===== src/rtl/pipeline_pkg.sv =====
// Shared pipeline definitions: hazard-unit state encoding and default register-index width.
package pipeline_pkg;

    localparam int REG_ID_WIDTH = 5;

    typedef enum logic [1:0] {
        HZ_RUN           = 2'd0,
        HZ_MEM_WAIT      = 2'd1,
        HZ_REDIRECT_WAIT = 2'd2
    } hz_state_t;

endpackage


===== src/rtl/load_use_detect.sv =====
// Combinational load-use comparator: flags when the ID instruction reads the
// destination of a load currently in EX. Register x0 never matches.
module load_use_detect #(
    parameter int REG_ID_WIDTH = pipeline_pkg::REG_ID_WIDTH
) (
    input  logic [REG_ID_WIDTH-1:0] id_reg1_i,
    input  logic [REG_ID_WIDTH-1:0] id_reg2_i,
    input  logic                    id_use1_i,
    input  logic                    id_use2_i,
    input  logic [REG_ID_WIDTH-1:0] ex_dest_i,
    input  logic                    ex_mem_read_i,
    output logic                    hazard_o
);

    logic destValid;
    logic match1;
    logic match2;

    assign destValid = ex_mem_read_i && (ex_dest_i != '0);
    assign match1    = id_use1_i && (id_reg1_i == ex_dest_i);
    assign match2    = id_use2_i && (id_reg2_i == ex_dest_i);
    assign hazard_o  = destValid && (match1 || match2);

endmodule


===== src/rtl/pipeline_hazard_unit.sv =====
// Pipeline hazard unit: combines data-cache stalls, EX redirects, instruction-cache
// misses and load-use hazards into per-stage stall/flush controls.
// Optional performance counters are built when HAZARD_PERF_CNT_EN is defined.
module pipeline_hazard_unit #(
    parameter int REG_ID_WIDTH = pipeline_pkg::REG_ID_WIDTH,
    parameter int CNT_WIDTH    = 32
) (
    input  logic                    clk,
    input  logic                    reset,
    input  logic [REG_ID_WIDTH-1:0] id_reg1,
    input  logic [REG_ID_WIDTH-1:0] id_reg2,
    input  logic                    id_use1,
    input  logic                    id_use2,
    input  logic [REG_ID_WIDTH-1:0] ex_dest,
    input  logic                    ex_mem_read,
    input  logic                    ex_redirect,
    input  logic                    icache_busy,
    input  logic                    dcache_busy,
    output logic                    pc_stall,
    output logic                    if_id_stall,
    output logic                    id_ex_stall,
    output logic                    ex_mem_stall,
    output logic                    if_id_flush,
    output logic                    id_ex_flush,
    output logic                    mem_wb_flush,
    output logic [1:0]              hz_state
`ifdef HAZARD_PERF_CNT_EN
    ,
    output logic [CNT_WIDTH-1:0]    stall_cycles,
    output logic [CNT_WIDTH-1:0]    flush_events,
    output logic [CNT_WIDTH-1:0]    load_use_events
`endif
);

    import pipeline_pkg::*;

    hz_state_t state_q;
    hz_state_t state_d;
    logic      loadUse;

    load_use_detect #(
        .REG_ID_WIDTH (REG_ID_WIDTH)
    ) uLoadUse (
        .id_reg1_i     (id_reg1),
        .id_reg2_i     (id_reg2),
        .id_use1_i     (id_use1),
        .id_use2_i     (id_use2),
        .ex_dest_i     (ex_dest),
        .ex_mem_read_i (ex_mem_read),
        .hazard_o      (loadUse)
    );

    // State register; reset abandons any pending memory or redirect wait.
    always_ff @(posedge clk or negedge reset) begin
        if (!reset) begin
            state_q <= HZ_RUN;
        end else begin
            state_q <= state_d;
        end
    end

    // Priority: reset, memory freeze, redirect, redirect wait, load-use, fetch miss.
    always_comb begin
        pc_stall     = 1'b0;
        if_id_stall  = 1'b0;
        id_ex_stall  = 1'b0;
        ex_mem_stall = 1'b0;
        if_id_flush  = 1'b0;
        id_ex_flush  = 1'b0;
        mem_wb_flush = 1'b0;
        state_d      = HZ_RUN;

        if (!reset) begin
            state_d = HZ_RUN;
        end else if (dcache_busy) begin
            pc_stall     = 1'b1;
            if_id_stall  = 1'b1;
            id_ex_stall  = 1'b1;
            ex_mem_stall = 1'b1;
            mem_wb_flush = 1'b1;
            state_d      = (state_q == HZ_REDIRECT_WAIT) ? HZ_REDIRECT_WAIT : HZ_MEM_WAIT;
        end else if (ex_redirect) begin
            if_id_flush = 1'b1;
            id_ex_flush = 1'b1;
            state_d     = icache_busy ? HZ_REDIRECT_WAIT : HZ_RUN;
        end else if (state_q == HZ_REDIRECT_WAIT) begin
            if_id_flush = 1'b1;
            pc_stall    = icache_busy;
            state_d     = icache_busy ? HZ_REDIRECT_WAIT : HZ_RUN;
        end else if (loadUse) begin
            pc_stall    = 1'b1;
            if_id_stall = 1'b1;
            id_ex_flush = 1'b1;
        end else if (icache_busy) begin
            pc_stall    = 1'b1;
            if_id_flush = 1'b1;
        end
    end

    assign hz_state = state_q;

`ifdef HAZARD_PERF_CNT_EN
    logic [CNT_WIDTH-1:0] stallCycles_q;
    logic [CNT_WIDTH-1:0] flushEvents_q;
    logic [CNT_WIDTH-1:0] loadUseEvents_q;
    logic                 redirectEvent;
    logic                 bubbleEvent;

    assign redirectEvent = if_id_flush && id_ex_flush;
    assign bubbleEvent   = if_id_stall && id_ex_flush;

    // Free-running event counters that wrap naturally at their width.
    always_ff @(posedge clk or negedge reset) begin
        if (!reset) begin
            stallCycles_q   <= '0;
            flushEvents_q   <= '0;
            loadUseEvents_q <= '0;
        end else begin
            if (pc_stall) begin
                stallCycles_q <= stallCycles_q + CNT_WIDTH'(1);
            end
            if (redirectEvent) begin
                flushEvents_q <= flushEvents_q + CNT_WIDTH'(1);
            end
            if (bubbleEvent) begin
                loadUseEvents_q <= loadUseEvents_q + CNT_WIDTH'(1);
            end
        end
    end

    assign stall_cycles    = stallCycles_q;
    assign flush_events    = flushEvents_q;
    assign load_use_events = loadUseEvents_q;
`endif

endmodule


===== config.mk =====
export PLATFORM = ihp-sg13g2
export DESIGN_NAME = pipeline_hazard_unit
export DESIGN_NICKNAME = d
export VERILOG_FILES = /design/src/rtl/pipeline_pkg.sv /design/src/rtl/load_use_detect.sv /design/src/rtl/pipeline_hazard_unit.sv
export SDC_FILE = /design/constraint.sdc
export NUM_CORES = 1
export LEC_CHECK = 0
export BUFFER_PORTS_ARGS = -buffer_cell sg13g2_buf_2
export CAP_MARGIN = 20
export CORE_AREA = 20 20 83 86
export DETAILED_ROUTE_END_ITERATION = 8
export DIE_AREA = 0 0 103 106
export HOLD_SLACK_MARGIN = 0.03
export PLACE_DENSITY = 0.38
export SLEW_MARGIN = 20
export SYNTH_ARGS = -nofsm -noshare
export SYNTH_HDL_FRONTEND = slang
export SYNTH_HIERARCHICAL = 1
export SYNTH_SLANG_ARGS = --single-unit

===== constraint.sdc =====
create_clock -name clk -period 0.8 [get_ports clk]
set_input_delay 0.04 -clock clk [delete_from_list [all_inputs] [get_ports clk]]
set_output_delay 0.04 -clock clk [all_outputs]
set_load 0.02 [all_outputs]

Word level (Yosys, flattened, before mapping):

Cells that the tools add are included.

* flip-flop bits (word level): 2
* output and inout port bits: 9
* word-level logic and storage cells: 37

* muxes and demuxes: 27
* reductions and logical operators: 6
* equality and inequality tests: 3

Operators with widths (count)
* 1-bit 2-to-1 mux: 21
* 2-bit 2-to-1 mux: 6
* 5-bit == test: 2
* 5-bit nonzero test: 1
* 1-bit logical AND: 4
* 2-bit == test (second input constant): 1
* 1-bit logical OR: 1

Longest topological paths before layout:

Gate-level depths: netlist (run 1).

* depth after elaboration: 9
* depth in mapped cells: 7

Cells and area by module:

The synthesis (run 1) kept the hierarchy.

By module, submodules not included
* pipeline_hazard_unit: sequential area each 98.0 µm², instances 1, cells each 23, area an instance 286.7 µm²
* load_use_detect: sequential area each 0.0 µm², instances 1, cells each 17, area an instance 239.5 µm²

Least setup slack after synthesis (run 1):

No wires, ideal clock.

* path kind: input-to-output
* start: input port id_reg1[4]
* end: output port if_id_stall
* arrival time: 803 ps
* path slack: -43 ps
* stages: 7
* buffers on the path: 0
* cell sequence: xor2_1 -> nor4_2 -> nand3_1 -> a21oi_1 -> nor2b_1 -> a21oi_1 -> nor2b_1

* word-level cells in the longest chain between the ends: 9

RTL lines
* start: declaration: RTL line pipeline_hazard_unit.sv:10 `input logic [REG_ID_WIDTH-1:0] id_reg1,`
* 5-bit == test: RTL line load_use_detect.sv:20 `assign match1 = id_use1_i && (id_reg1_i == ex_dest_i);`
* 1-bit logical AND: RTL line load_use_detect.sv:20
* 1-bit logical OR: RTL line load_use_detect.sv:22 `assign hazard_o = destValid && (match1 || match2);`
* 1-bit logical AND: RTL line load_use_detect.sv:22
* net loadUse: RTL line pipeline_hazard_unit.sv:39 `logic loadUse;`
* 1-bit 2-to-1 mux: RTL line pipeline_hazard_unit.sv:90 `end else if (loadUse) begin`
* 1-bit 2-to-1 mux: RTL line pipeline_hazard_unit.sv:86 `end else if (state_q == HZ_REDIRECT_WAIT) begin`
* 1-bit 2-to-1 mux: RTL line pipeline_hazard_unit.sv:82 `end else if (ex_redirect) begin`
* 1-bit 2-to-1 mux: RTL line pipeline_hazard_unit.sv:75 `end else if (dcache_busy) begin`
* 1-bit 2-to-1 mux: RTL line pipeline_hazard_unit.sv:73 `if (!reset) begin`
* end: declaration: RTL line pipeline_hazard_unit.sv:20 `output logic if_id_stall,`

The timed path passes the listed nets, and every way through them passes these cells.

Worst setup path after layout (run 1):

* start: input port id_reg2[1]
* end: output port if_id_stall

* word-level cells in the longest chain between the ends: 9

RTL lines
* start: declaration: RTL line pipeline_hazard_unit.sv:11 `input logic [REG_ID_WIDTH-1:0] id_reg2,`
* 5-bit == test: RTL line load_use_detect.sv:21 `assign match2 = id_use2_i && (id_reg2_i == ex_dest_i);`
* 1-bit logical AND: RTL line load_use_detect.sv:21
* 1-bit logical OR: RTL line load_use_detect.sv:22
* 1-bit logical AND: RTL line load_use_detect.sv:22
* net loadUse: RTL line pipeline_hazard_unit.sv:39
* 1-bit 2-to-1 mux: RTL line pipeline_hazard_unit.sv:90
* 1-bit 2-to-1 mux: RTL line pipeline_hazard_unit.sv:86
* 1-bit 2-to-1 mux: RTL line pipeline_hazard_unit.sv:82
* 1-bit 2-to-1 mux: RTL line pipeline_hazard_unit.sv:75
* 1-bit 2-to-1 mux: RTL line pipeline_hazard_unit.sv:73

The timed path passes the listed nets, and every way through them passes these cells.

==> run_results.csv, run 1 <==
group,metric,value,unit
drt,dr.pass1.iters,2,
timing,period_share,117,%
yosys,synth.avg_cell_area,13.2,um^2
drt,dr_wl_metal3,1.03,mm
drt,avgRoutedWirePerCell,23.6,um
power,total_power,0.443,mW
critical_path,worstPathMaxFanout,3,
job,cap_violations,0,
power,power.leakage,177,nW
drt,ant_nets,0,
yosys,synth.cell_area,526,um^2
critical_path,required,0.76,ns
floorplanning,nWellTaps,0,
timing,tightest_slew,0.101,ns
critical_path,end_kind,"primary output",
yosys,yosys-top-cells-area,"xor2_1, dfrbpq_1, a21oi_1, nor4_2, xnor2_1",
yosys,ys_warn_count,4,
timing,relSlewSlack,96.0,%
cts,clkSinkCount,2,
yosys,synth_ff_type,"dfrbpq_1",
yosys,ys_seq_area_share,18.6,%
grt,grt_overflow,0,
drt,routed-wl-metal4,0,um
floorplanning,core-area,0.00377,mm^2
yosys,synth_top_area_cell,"xor2_1",
critical_path,crit_type,"in -> out",
timing,setup_viol_count_final,4,
placement,portBuffers,31,
timing,setup_tns,-0.492,ns
timing,grt_setup_unrepaired,"yes",
drt,routed_via_density,4.63,
drt,wl,1.87,mm
final_layout,fin_util,28.1,%
cts,hold_buffers,0,
power,peakVddDrop,0.908,mV
final_layout,ff_latch_area,98.0,um^2
floorplanning,ios,32,
grt,grt_pass1_wl,2.67,mm
yosys,synthesis.nets,63,
timing,finalHoldViolations,0,
placement,preCtsSetupSlack,-0.233,ns
timing,finalCriticalPeriod,0.933,ns
final_layout,multi_input_area,441,um^2
timing,drv_fanout,0,
final_layout,area_delta_synth_final,101,%
floorplanning,start_util,13.9,%
yosys,synthMostInstantiatedCell,"xor2_1",
final_layout,fill_cells,273,
cts,cts_tree,"done",
yosys,synth_cell_types,17,
cts,cts-buffers-inserted,3,
floorplanning,die_w,103,um
timing,final.setup.worst_slack,-0.133,ns
timing,maxSlewViolCount,0,
cts,clock_latency,0.13,ns
status,violations,"setup timing",
drt,drt-metal2-wl,835,um
final_layout,nets,104,
yosys,netlist_instances,40,
placement,place.gp.congestion,0.588,
floorplanning,die_area,0.0109,mm^2
placement,hpwl,1.63,mm
cts,path_clk_slew,0.02,ns
critical_path,arrival,0.89,ns
placement,place_area,840,um^2
grt,grt_pass1_vias,435,
final_layout,diodes,0,
power,power.density,418,mW/mm^2
floorplanning,die_h,106,um
drt,drc,0,
timing,timing.clock.skew,0.000446,ns
yosys,yosys_register_bits,2,
yosys,synth_top_area_share,22.1,%
grt,grt_antenna_before_repair,0,
drt,drt_iter0_drc,7,
final_layout,fin_area,0.00106,mm^2
yosys,synthTopCellsByCount,"xor2_1, a21oi_1, and2_1, nand2b_1",
status,outcome,"finished with violations",
final_layout,drive_above_1_share,59.5,%
grt,grt_max_degree,8,
cts,cts_root_buffer,"buf_2",
cts,clockBufferDepth,2,
floorplanning,rows,16,
drt,vias,366,
critical_path,cp-start-kind,"input port",
timing,max_freq,1070,MHz
cts,htree_levels,1,
min_path,min-delay-path-class,"in -> async",
final_layout,largest_reg_flops,2,
grt,grtUsageTotal,2.46,%
-- worst paths after layout --
check / start / depth (start not counted) / to / slack (ns)
max: id_reg2[1] / 9 / if_id_stall / -0.13
min in group clk: ex_redirect / 3 / hz_state[1] / 0.12
max reg2reg: hz_state[0] / 2 / hz_state[0] / 0.26
min: reset / 1 / hz_state[0] / 0.12
min reg2reg: hz_state[1] / 2 / hz_state[1] / 0.34
max in group asynchronous: reset / 1 / hz_state[1] / 0.66
-- cell usage in the layout (no fill, tap or decap), types with 2 or more instances in the layout --
| cell type | count |
|---|---|
| buf_2 | 27 |
| buf_8 | 8 |
| xor2_1 | 8 |
| a21oi_2 | 5 |
| buf_1 | 5 |
| and2_1 | 3 |
| nand2b_1 | 3 |
| o21ai_1 | 2 |
| nor2b_2 | 2 |
| dfrbpq_1 | 2 |
| nor4_2 | 2 |
| xnor2_1 | 2 |
| nand3_1 | 2 |
-- worst max-delay path, cell delays in order --
cell and delay (ns):
buf_2 0.06, xor2_1 0.11, nor4_2 0.14, nand3_1 0.11, a21oi_2 0.10, nor2b_2 0.12
a21oi_2 0.06, nor2b_2 0.07, buf_8 0.09
-- logic make-up after synthesis --
logic type,after synthesis,synth area share [%]
buf+inv,3,3.79
simple gates,17,35.2
flops,2,18.6
xor+xnor,10,27.6
compound gates,8,14.8
-- routing by layer --
metal,global-route usage [%],vias up,share of wire [%]
Metal5,0,-,0
Metal4,0,0,0
Metal3,4.67,0,55
Metal2,5.20,150,45
Metal1,-,216,-
-- power breakdown --
part / total (mW) / switching (mW) / internal, mW
clock: 0.112 / 0.0389 / 0.0727
combinational: 0.188 / 0.0748 / 0.113
sequential: 0.143 / 0.00155 / 0.142
-- stage by stage --
stage / hold WS, ns / instances
finish: 0.121 / 79
global route: 0.124 / 79
global placement: 0.254 / 75
detailed placement: 0.251 / 75
floorplan: 0.127 / 40
CTS: 0.114 / 79
-- cell type report --
type | instances | area share [%]
Inverter | 1 | 0.514
Clock buffer | 3 | 2.57
Multi-Input combinational cell | 35 | 41.6
Timing Repair Buffer | 38 | 46.1
Sequential cell | 2 | 9.25
-- what timing repair did --
action / 4_1_cts / 5_1_grt
pin swaps: 14 / 1
setup buffers: 1 / 0
setup endpoints to repair: 4 / 4
resized for setup: 15 / 3
Note: power is estimated with default switching activity, not from simulation.
==> run 2, diff against run 1 <==
--- a/config.mk
+++ b/config.mk
@@ -8,7 +8,7 @@
 export BUFFER_PORTS_ARGS = -buffer_cell sg13g2_buf_2
 export CAP_MARGIN = 20
-export CORE_AREA = 20 20 83 86
+export CORE_AREA = 24 24 87 90
 export DETAILED_ROUTE_END_ITERATION = 8
-export DIE_AREA = 0 0 103 106
+export DIE_AREA = 0 0 111 114
 export HOLD_SLACK_MARGIN = 0.03
 export PLACE_DENSITY = 0.38
==> constraint.sdc (replaced) <==
create_clock -name clk -period 0.8 [get_ports clk]
set_input_delay 0.04 -clock clk [delete_from_list [all_inputs] [get_ports clk]]
set_output_delay 0.04 -clock clk [all_outputs]
set_load 0.05 [all_outputs]
==> run 2 against run 1 <==
Effect of this change: the run still ends with setup timing unresolved; critical path type unchanged; cell count fell by 5.1%; highest routed layer is now Metal4; die area rose by 16%; worst hold slack got worse by 0.013 ns; largest cell class is now multi-input gates.
==> run_results.csv, run 2 (same netlist as run 1, synthesis figures left out) <==
group,metric,value,unit
grt,grt_pass1_vias,406,
final_layout,final_cell_mix,"buf_2, xor2_1, a21oi_2",
grt,grt_pass1_wl,2.87,mm
critical_path,cp-start-kind,"input port",
critical_path,cp-endpoint,"if_id_stall",
floorplanning,ios,32,
drt,drt_iter0_drc,6,
critical_path,worstReg2RegEnd,"hz_state[0]",
final_layout,diodes,0,
final_layout,drive_above_1_share,60.0,%
final_layout,area_delta_synth_final,85.9,%
floorplanning,die_h,114,um
final_layout,final_common_cell,"buf_2",
timing,period_share,119,%
critical_path,slowest_delay,0.15,ns
critical_path,arrival,0.91,ns
critical_path,slowest_stage,"nor4_2",
timing,finalHoldViolations,0,
power,power.leakage,182,nW
floorplanning,die_area,0.0127,mm^2
placement,place.gp.congestion,0.547,
grt,grt_overflow,0,
final_layout,largest_reg_flops,2,
placement,portBuffers,31,
floorplanning,start_util,13.8,%
cts,clock_latency,0.13,ns
cts,cts_tree,"done",
cts,postCtsSetupRepairBufs,0,
cts,hold_buffers,0,
grt,grtUsageTotal,2.27,%
timing,relSlewSlack,95.3,%
placement,place_area,829,um^2
drt,ant_nets,0,
timing,max_freq,1050,MHz
drt,drc,0,
min_path,min-delay-path-class,"in -> reg",
job,cap_violations,0,
cts,cts_root_buffer,"buf_2",
critical_path,end_kind,"primary output",
timing,final.setup.worst_slack,-0.152,ns
timing,maxSlewViolCount,0,
timing,grt_setup_unrepaired,"yes",
final_layout,fin_util,25.7,%
cts,clkSinkCount,2,
drt,wl,1.95,mm
timing,drv_fanout,0,
drt,routed_via_density,4.57,
cts,path_clk_slew,0.03,ns
critical_path,cp_cell_sequence,"buf_16 -> xor2_1 -> nor4_2 -> nand3_1 -> a21oi_2 -> nor2b_2 -> a21oi_2 -> nor2b_2 -> buf_8",
power,peakVddDrop,0.692,mV
critical_path,r2r_slack,0.28,ns
floorplanning,core-area,0.00380,mm^2
cts,htree_levels,1,
critical_path,rr_worst_depth,2,
critical_path,crit_type,"in -> out",
cts,clockBufferDepth,2,
timing,holdWs,0.108,ns
grt,grt_max_degree,8,
critical_path,crit_cells,9,
floorplanning,nWellTaps,0,
drt,vias,343,
critical_path,crit_buf_inv,2,
critical_path,required,0.76,ns
cts,cts-buffers-inserted,3,
final_layout,fin_area,978,um^2
critical_path,worstPathMaxFanout,3,
floorplanning,rows,16,
placement,preCtsSetupSlack,-0.231,ns
grt,grt_antenna_before_repair,0,
drt,avgRoutedWirePerCell,26.0,um
final_layout,nets,99,
status,violations,"setup timing",
critical_path,path_delay_family,"simple AND/OR/NAND/NOR gates",
power,power.density,481,mW/mm^2
placement,hpwl,1.71,mm
timing,timing.clock.skew,0.00232,ns
final_layout,fill_cells,277,
critical_path,worstReg2RegStart,"hz_state[0]",
floorplanning,die_w,111,um
timing,finalCriticalPeriod,0.952,ns
critical_path,worstSetupStartpoint,"id_reg2[3]",
status,outcome,"finished with violations",
timing,tightest_slew,0.118,ns
drt,dr.pass1.iters,2,
timing,setup_viol_count_final,4,
-- run 2: cell count changes in the layout (fill, tap and decap cells not counted) --
cell / before / now
buf_8: 8 / 4
buf_1: 5 / 3
buf_4: 0 / 2
dfrbpq_1: 2 / 1
dfrbpq_2: 0 / 1
nand2_1: 1 / 2
nand2_2: 1 / 0
-- run 2: cell type report --
class / count / area (um^2) / area share [%]
Sequential cell: 2 / 99.8 / 10.2
Inverter: 1 / 5.44 / 0.557
Multi-Input combinational cell: 35 / 437 / 44.7
Clock buffer: 4 / 34.5 / 3.53
Timing Repair Buffer: 33 / 401 / 41.0
-- run 2: tightest hold or removal path: cells and delay by family --
kind	cells	cell delay, ns
AOI/OAI and AO/OA	2	0.08
buffers and inverters	1	0.09
-- run 2: power breakdown --
part	total, mW	internal [mW]	switching (mW)
registers	0.144	0.143	0.00152
clock network	0.130	0.0869	0.0429
logic	0.196	0.0989	0.0972
total	0.470	0.328	0.142
-- run 2: worst min-delay path by stage --
stage                startpoint     endpoint  slack, ns  cells after the start
finish                    reset  hz_state[1]       0.11                      3
CTS                       reset  hz_state[1]       0.11                      3
floorplan                 reset  hz_state[1]       0.13                      2
detailed placement        reset  hz_state[1]       0.25                      3
global placement          reset  hz_state[1]       0.25                      3
global route        icache_busy  hz_state[1]       0.11                      3
-- run 2: what timing repair did --
action,4_1_cts,5_1_grt
endpoints found under the setup margin,4,4
pin swaps,8,3
gates resized for setup,12,0
hold endpoints to repair,0,0
-- run 2: metal layers --
layer | routed length, um | GRT usage, % | vias up | share of wire [%]
Metal4 | 3 | 0 | 0 | 0.15
Metal3 | 1050 | 4.23 | 2 | 54
Metal5 | 0 | 0 | - | 0
Metal2 | 901 | 4.90 | 137 | 46
Metal1 | - | - | 204 | -
-- run 2: metrics by stage --
step | cells | setup TNS (ns) | total power [mW]
2_1_floorplan | 40 | -0.0841 | 0.243
3_3_place_gp | 71 | -0.743 | 0.318
3_5_place_dp | 71 | -0.755 | 0.317
4_1_cts | 75 | -0.607 | 0.473
5_1_grt | 75 | -0.959 | 0.495
6_report | 75 | -0.527 | 0.470
==> run 3, diff against run 2 <==
PLACE_DENSITY = 0.36   (was 0.38)
clock period = 1 ns   (was 0.8 ns; I/O delays follow)
==> run 3 against run 2 <==
Effect of this change: the run now ends clean; routed wire length grew 4.1%; core utilization rose by 1.6 points; sequential power shrank 20%; register-to-register slack better by 0.22 ns; critical path depth stayed put; highest routed layer unchanged; first-iteration DRC count grew to 3.3 times the previous value; die area is the same.
==> run_results.csv, run 3 (same netlist as run 1, synthesis figures left out) <==
group,metric,value,unit
status,outcome,"finished clean",
floorplanning,start_util,13.8,%
timing,maxSlewViolCount,0,
floorplanning,ios,32,
grt,grt_pass1_vias,402,
timing,finalCriticalPeriod,0.990,ns
drt,drc,0,
cts,clock_latency,0.13,ns
final_layout,final_cells,78,
cts,clockBufferDepth,2,
final_layout,nets,103,
power,power.leakage,177,nW
floorplanning,die_w,111,um
placement,place.gp.congestion,0.531,
critical_path,worstPathMaxFanout,3,
grt,grt_pass1_wl,2.92,mm
drt,ant_nets,0,
drt,drt_iter0_drc,20,
critical_path,end_kind,"primary output",
drt,routed_via_density,4.64,
critical_path,cp-start-kind,"input port",
critical_path,arrival,0.94,ns
final_layout,area_delta_synth_final,97.6,%
cts,path_clk_slew,0.02,ns
drt,vias,362,
timing,relSlewSlack,95.3,%
power,power.density,357,mW/mm^2
final_layout,largest_reg_flops,2,
final_layout,diodes,0,
cts,postCtsSetupRepairBufs,0,
cts,hold_buffers,0,
timing,grt_setup_unrepaired,"yes",
final_layout,final_common_cell,"buf_2",
placement,portBuffers,31,
drt,dr.pass1.iters,2,
critical_path,crit_type,"in -> out",
floorplanning,nWellTaps,0,
critical_path,required,0.95,ns
floorplanning,rows,16,
floorplanning,die_area,0.0127,mm^2
drt,avgRoutedWirePerCell,26.0,um
floorplanning,core-area,0.00380,mm^2
cts,cts_root_buffer,"buf_2",
grt,grt_max_degree,8,
cts,cts-buffers-inserted,3,
cts,cts_tree,"done",
final_layout,drive_above_1_share,51.3,%
timing,drv_fanout,0,
timing,tightest_slew,0.118,ns
power,peakVddDrop,0.376,mV
final_layout,fin_util,27.3,%
grt,grtUsageTotal,2.29,%
timing,finalHoldViolations,0,
drt,wl,2.03,mm
timing,period_share,99.0,%
grt,grt_overflow,0,
timing,timing.clock.skew,0.000490,ns
timing,setup_viol_count_final,0,
placement,placedCellCount,75,
min_path,min-delay-path-class,"in -> async",
job,cap_violations,0,
timing,max_freq,1010,MHz
final_layout,final_cell_mix,"buf_2, buf_8, xor2_1",
cts,htree_levels,1,
grt,grt_antenna_before_repair,0,
final_layout,fill_cells,282,
cts,clkSinkCount,2,
placement,hpwl,1.80,mm
floorplanning,die_h,114,um
## run 3: cell types whose count changed in the layout (fill, tap and decap cells not counted), sizes merged
cell and change:
buf +3
## run 3: area by class of cell
type	count	area (um^2)	area share (%)
Clock buffer	3	27.2	2.62
Inverter	1	5.44	0.524
Multi-Input combinational cell	35	417	40.1
Sequential cell	2	98.0	9.42
Timing Repair Buffer	37	492	47.3
## run 3: final timing paths
path	from	endpoint	slack (ns)	cells past startpoint
worst max-delay path	id_reg2[1]	if_id_stall	0.01	9
worst min-delay path	reset	hz_state[0]	0.13	1
max in group asynchronous	reset	hz_state[1]	0.85	1
min in group clk	reset	hz_state[1]	0.13	3
worst min register to register	hz_state[1]	hz_state[1]	0.32	2
worst max register to register	hz_state[0]	hz_state[0]	0.50	2
## run 3: report_power, final
| part | internal (mW) | switching [mW] |
|---|---|---|
| clock network | 0.0581 | 0.0280 |
| logic | 0.0920 | 0.0781 |
| registers | 0.113 | 0.00118 |
## run 3: critical path: stages
cell and delay, ns:
buf_8 0.06, xor2_1 0.10, nor4_2 0.14, nand3_1 0.13
a21oi_2 0.10, nor2b_1 0.11, a21oi_1 0.08, nor2b_2 0.07
buf_8 0.10
## run 3: timing repair
item,4_1_cts,5_1_grt
hold endpoints to repair,0,0
pin swaps,7,7
endpoints found under the setup margin,4,4
resized for setup,11,5
## run 3: per-stage QoR
stage                     hold slack, ns  setup WS [ns]  power [mW]  TNS [ns]  instance area [um^2]
after floorplan                    0.137         0.0390       0.191         0                   530
after global placement             0.266         -0.120       0.254    -0.312                   840
after detailed placement           0.260         -0.116       0.253    -0.320                   840
after CTS                          0.122        -0.0158       0.365   -0.0158                   992
after global routing               0.132        -0.0703       0.393    -0.222                  1040
final                              0.126        0.00967       0.371         0                  1040
## run 3: per-layer routing
layer   vias up  track usage (%)  wire (um)
Metal5        -                0          0
Metal3        2             4.52       1130
Metal2      148             4.63        899
Metal1      212                -          -
Metal4        0                0          2
